### src/rtl/microwave_cook_ctrl.sv
// Microwave cooking controller: mode FSM, seconds countdown, saturating
// time editor, power-level heater duty cycler and finish/beep hold.
// Owns remain_time; all outputs are decoded from registers except lamp.
module microwave_cook_ctrl #(
   parameter int CLK_HZ       = 100_000_000,
   parameter int TIME_W       = 14,
   parameter int MAX_TIME     = 5999,
   parameter int STEP         = 10,
   parameter int POWER_LEVELS = 4,
   parameter int FINISH_HOLD  = 5,
   parameter int PW_W         = $clog2(POWER_LEVELS)
) (
   input  logic              clk,
   input  logic              reset,
   input  logic              btnU,
   input  logic              btnD,
   input  logic              btnL,
   input  logic              btnC,
   input  logic              btnR,
   input  logic              door,
   output logic [2:0]        mode,
   output logic [TIME_W-1:0] remain_time,
   output logic [PW_W-1:0]   power_lvl,
   output logic              heater_en,
   output logic              beep,
   output logic              lamp
);

   localparam int PS_W   = (CLK_HZ > 1) ? $clog2(CLK_HZ) : 1;
   localparam int HOLD_W = $clog2(FINISH_HOLD + 1);

   localparam logic [PS_W-1:0]   PS_MAX   = PS_W'(CLK_HZ - 1);
   localparam logic [HOLD_W-1:0] HOLD_MAX = HOLD_W'(FINISH_HOLD);
   localparam logic [PW_W-1:0]   PW_MAX   = PW_W'(POWER_LEVELS - 1);
   localparam logic [TIME_W-1:0] MAX_T    = TIME_W'(MAX_TIME);
   localparam logic [TIME_W-1:0] STEP_T   = TIME_W'(STEP);

   typedef enum logic [2:0] {
      S_IDLE   = 3'd0,
      S_SET    = 3'd1,
      S_RUN    = 3'd2,
      S_STOP   = 3'd3,
      S_FINISH = 3'd4
   } state_t;

   state_t              state_reg,  state_next;
   logic [TIME_W-1:0]   remain_reg, remain_next;
   logic [PW_W-1:0]     power_reg,  power_next;
   logic [PS_W-1:0]     presc_reg,  presc_next;
   logic [PW_W-1:0]     duty_reg,   duty_next;
   logic [HOLD_W-1:0]   hold_reg,   hold_next;
   logic                tick;

   // Add STEP, clamping at MAX_TIME; computed one bit wider so it cannot wrap.
   function automatic logic [TIME_W-1:0] sat_add(input logic [TIME_W-1:0] v);
      logic [TIME_W:0] s;
      s = {1'b0, v} + {1'b0, STEP_T};
      return (s > {1'b0, MAX_T}) ? MAX_T : s[TIME_W-1:0];
   endfunction

   // Remove STEP, clamping at zero.
   function automatic logic [TIME_W-1:0] sat_sub(input logic [TIME_W-1:0] v);
      return (v < STEP_T) ? '0 : (v - STEP_T);
   endfunction

   assign tick = (presc_reg == PS_MAX);

   // State and datapath registers, asynchronously reset.
   always_ff @(posedge clk or posedge reset) begin
      if (reset) begin
         state_reg  <= S_IDLE;
         remain_reg <= '0;
         power_reg  <= PW_MAX;
         presc_reg  <= '0;
         duty_reg   <= '0;
         hold_reg   <= '0;
      end else begin
         state_reg  <= state_next;
         remain_reg <= remain_next;
         power_reg  <= power_next;
         presc_reg  <= presc_next;
         duty_reg   <= duty_next;
         hold_reg   <= hold_next;
      end
   end

   // Next-state logic: per-state priority decode of buttons, door and tick.
   always_comb begin
      state_next  = state_reg;
      remain_next = remain_reg;
      power_next  = power_reg;
      presc_next  = presc_reg;
      duty_next   = duty_reg;
      hold_next   = '0;

      // Seconds prescaler only runs while cooking or holding the finish beep.
      if (state_reg == S_RUN || state_reg == S_FINISH)
         presc_next = tick ? '0 : presc_reg + PS_W'(1);

      // Duty phase advances once per second of cooking.
      if (state_reg == S_RUN && tick)
         duty_next = (duty_reg == PW_MAX) ? '0 : duty_reg + PW_W'(1);

      case (state_reg)
         S_IDLE: begin
            if (btnC)
               state_next = S_SET;
         end
         S_SET: begin
            // An unusable btnC (door open or no time) falls through to the rest.
            if (btnC && !door && remain_reg != '0) begin
               state_next = S_RUN;
               presc_next = '0;
               duty_next  = '0;
            end else if (btnL)
               remain_next = '0;
            else if (btnU)
               remain_next = sat_add(remain_reg);
            else if (btnD)
               remain_next = sat_sub(remain_reg);
            else if (btnR)
               power_next = (power_reg == PW_MAX) ? '0 : power_reg + PW_W'(1);
         end
         S_RUN: begin
            if (door)
               state_next = S_STOP;
            else if (btnL)
               state_next = S_SET;
            else if (btnC)
               state_next = S_STOP;
            else if (tick) begin
               // remain is never 0 in RUN, so the decrement cannot underflow.
               if (btnU)
                  remain_next = sat_add(remain_reg - TIME_W'(1));
               else if (remain_reg == TIME_W'(1)) begin
                  state_next  = S_FINISH;
                  remain_next = '0;
                  presc_next  = '0;
               end else
                  remain_next = remain_reg - TIME_W'(1);
            end else if (btnU)
               remain_next = sat_add(remain_reg);
         end
         S_STOP: begin
            // Prescaler and duty are left untouched so the second resumes in phase.
            if (btnC && !door)
               state_next = S_RUN;
            else if (btnL)
               state_next = S_SET;
         end
         S_FINISH: begin
            hold_next = hold_reg;
            if (btnC || btnL) begin
               state_next  = S_SET;
               remain_next = '0;
               hold_next   = '0;
            end else if (tick) begin
               if (hold_reg + HOLD_W'(1) == HOLD_MAX) begin
                  state_next  = S_SET;
                  remain_next = '0;
                  hold_next   = '0;
               end else
                  hold_next = hold_reg + HOLD_W'(1);
            end
         end
         default: state_next = S_IDLE;
      endcase
   end

   assign mode        = state_reg;
   assign remain_time = remain_reg;
   assign power_lvl   = power_reg;
   assign heater_en   = (state_reg == S_RUN) && (duty_reg <= power_reg);
   assign beep        = (state_reg == S_FINISH);
   assign lamp        = door | (state_reg == S_RUN);

endmodule

### config.mk
export PLATFORM = asap7
export DESIGN_NAME = microwave_cook_ctrl
export DESIGN_NICKNAME = d
export VERILOG_FILES = /design/src/rtl/microwave_cook_ctrl.sv
export SDC_FILE = /design/constraint.sdc
export NUM_CORES = 1
export LEC_CHECK = 0
export BUFFER_PORTS_ARGS = -buffer_cell BUFx4_ASAP7_75t_R
export CORE_MARGIN = 1.2
export CORE_UTILIZATION = 43
export CORNER = TC
export CTS_BUF_LIST = BUFx16f_ASAP7_75t_R
export CTS_CLUSTER_SIZE = 30
export DETAILED_ROUTE_END_ITERATION = 12
export GPL_ROUTABILITY_DRIVEN = 0
export PLACE_DENSITY = 0.7
export SLEW_MARGIN = 20
export SYNTH_ARGS = -nofsm -noshare
export SYNTH_HDL_FRONTEND = slang
export SYNTH_SLANG_ARGS = --single-unit
### constraint.sdc
# times in ps, capacitances in fF
create_clock -name clk -period 650 [get_ports clk]
set_input_delay 65 -clock clk [delete_from_list [all_inputs] [get_ports clk]]
set_output_delay 65 -clock clk [all_outputs]
set_load 2 [all_outputs]
==> out/metrics.yaml <==
status: "finished, final reports clean"
start_kind: "flip-flop"
diodes: 0
max_freq_mhz: 1930
via_per_inst: 7.74
first_global_vias: 4699
setup.worst_path.class: "flip-flop to flip-flop"
peakVddDrop_uv: 2140
yosysWarnings: 1
slew_headroom: 0.438
synth_cells: 541
synth-seq-area-share: 0.285
start_util: 0.447
hold_path.class: "input pin to asynchronous set/reset pin"
ioPinCount: 30
cp.arrival_ps: 555
finalSetupViolCount: 0
drtIter0Drc: 223
drt_drc_violations_left: 0
p_leak_nw: 60.1
wl_per_cell_um: 2.20
cts_buffers: 5
power_density_nw_per_um2: 8590
htree_levels: 2
grt_max_degree: 28
slew_violations: 0
layout-drive-gt1-share: 0.319
yosys-top-cells-area: "DFFASRHQNx1, XNOR2x2, AO21x1"
tns_ps: 0
synth_flop_cell: "DFFASRHQNx1"
cts.reportedPaths.clkPinSlew_ps: 14
rsz0062_at_grt: "false"
clock-skew-final_ps: 3.97
yosys-top-cells-count: "DFFASRHQNx1, AO21x1, AND3x1"
synth.most_common_cell: "DFFASRHQNx1"
cts_setup_buffers: 0
synth_seq_cells: 51
area_growth_pct: 11.6
finalCriticalPeriod_ps: 519
maxCapViolCount: 0
insertion_delay_ps: 44
overflow: 0
rrSetupSlack_ps: 131
hold_viol_final: 0
critPathRequiredTime_ps: 686
endpoint_kind: "flip-flop"
yosysTopAreaCell: "DFFASRHQNx1"
postSynthAreaPerCell_um2: 0.125
synth_area_um2: 67.8
via_count: 5327
wirelength_um: 1510
die_w_um: 15.0
grt_pass1_wl_um: 2410
synth_top_cell_area_share: 0.285
dieArea_um2: 224
ctsRootBufferMaster: "BUFx16f"
core-area_um2: 152
die_height_um: 15.0
antenna_left: 0
tightest_slew_ps: 180
cts.sinks: 51
p_total_mw: 0.650
synth_cell_type_count: 33
worstPathMaxFanout: 17
clockBufferDepth: 2
nNetsFinal: 605
largest_reg_flops: 27
period_share: 0.799
grtUsageTotal: 0.0818
cts_hold_buf: 0
fillerInstances: 818
dp_hpwl_um: 1090
detail_route.first_pass.iterations: 3
rows: 45
async_reset_ff_frac: 1.00
cts_resized: 0
cts_tree: "done"
port-buffer-count: 29
-- cell type report --
class	count	area, µm²	share of cell area
tap	90	2.62	0.0347
tie	51	2.23	0.0295
clock inverter	3	0.554	0.00733
clock buffer	5	1.60	0.0212
timing repair buffer	35	3.48	0.0461
multi-input combinational	417	44.2	0.584
inverter	36	1.59	0.0210
sequential	51	19.3	0.256
-- critical path: stages (launching register included) --
cell	delay [ps]
DFFASRHQNx1	74
OR4x1	43
OR5x1	64
NOR3x1	72
OA21x2	42
AO21x1	24
AND4x1	72
BUFx3	45
OA21x2	27
NOR2x1	9
OR3x1	32
-- layer usage --
layer  vias up  routed length, µm  track usage
M7           -                  0            0
M6           0                  0            0
M5           0                 19       0.0136
M4          28                176       0.0219
M3         376                735        0.161
M2        2951                579        0.200
M1        1972                  -            -
-- stage by stage --
step | util | hold slack, ps | instances | instance area, µm² | setup WS (ps)
6_report | 0.499 | 56.0 | 688 | 75.6 | 131
5_1_grt | 0.499 | 55.5 | 688 | 75.6 | 119
4_1_cts | 0.499 | 56.8 | 688 | 75.6 | 138
3_5_place_dp | 0.485 | 74.1 | 680 | 73.4 | 142
3_3_place_gp | 0.485 | 73.4 | 680 | 73.4 | 144
2_1_floorplan | - | 71.4 | 591 | 69.9 | 164
-- layout by cell type (no fill, tap or decap), types with 7 or more instances in the layout --
| cell | synthesis | routed |
|---|---|---|
| TIEHIx1 | 1 | 51 |
| OA21x2 | 32 | 32 |
| INVx1 | 36 | 35 |
| OR3x1 | 41 | 41 |
| NAND3x1 | 7 | 7 |
| AOI21x1 | 7 | 7 |
| AND2x2 | 31 | 31 |
| BUFx4 | 0 | 29 |
| XOR2x2 | 15 | 15 |
| AND4x1 | 16 | 16 |
| AO21x1 | 45 | 45 |
| XNOR2x2 | 32 | 32 |
| OA211x2 | 9 | 9 |
| DFFASRHQNx1 | 51 | 51 |
| OR4x1 | 17 | 17 |
| AND3x1 | 44 | 44 |
| OR2x2 | 18 | 18 |
| NAND2x1 | 35 | 35 |
| OAI21x1 | 15 | 15 |
| NOR2x1 | 15 | 15 |
-- power breakdown --
group          internal [mW]  switching (mW)
registers             0.0955          0.0507
logic                  0.209           0.195
clock network         0.0567          0.0424
-- final timing paths --
kind / start / cells after the start / to
min in group clk: hold_reg[2] / 2 / hold_reg[2]
hold / removal: reset / 2 / presc_reg[17]
setup / recovery: presc_reg[5] / 10 / remain_time[10]
hold reg to reg: hold_reg[2] / 2 / hold_reg[2]
max in group asynchronous: reset / 3 / power_lvl[1]
setup reg to reg: presc_reg[5] / 10 / remain_time[10]
-- cell families after synthesis --
group,after synthesis,synth area share
other cells,1,0.000646
simple gates,240,0.334
fa+ha+maj,1,0.00194
compound gates,129,0.205
flops,51,0.285
buf+inv,72,0.0620
xor+xnor,47,0.111
(Power assumes the default switching activity.)
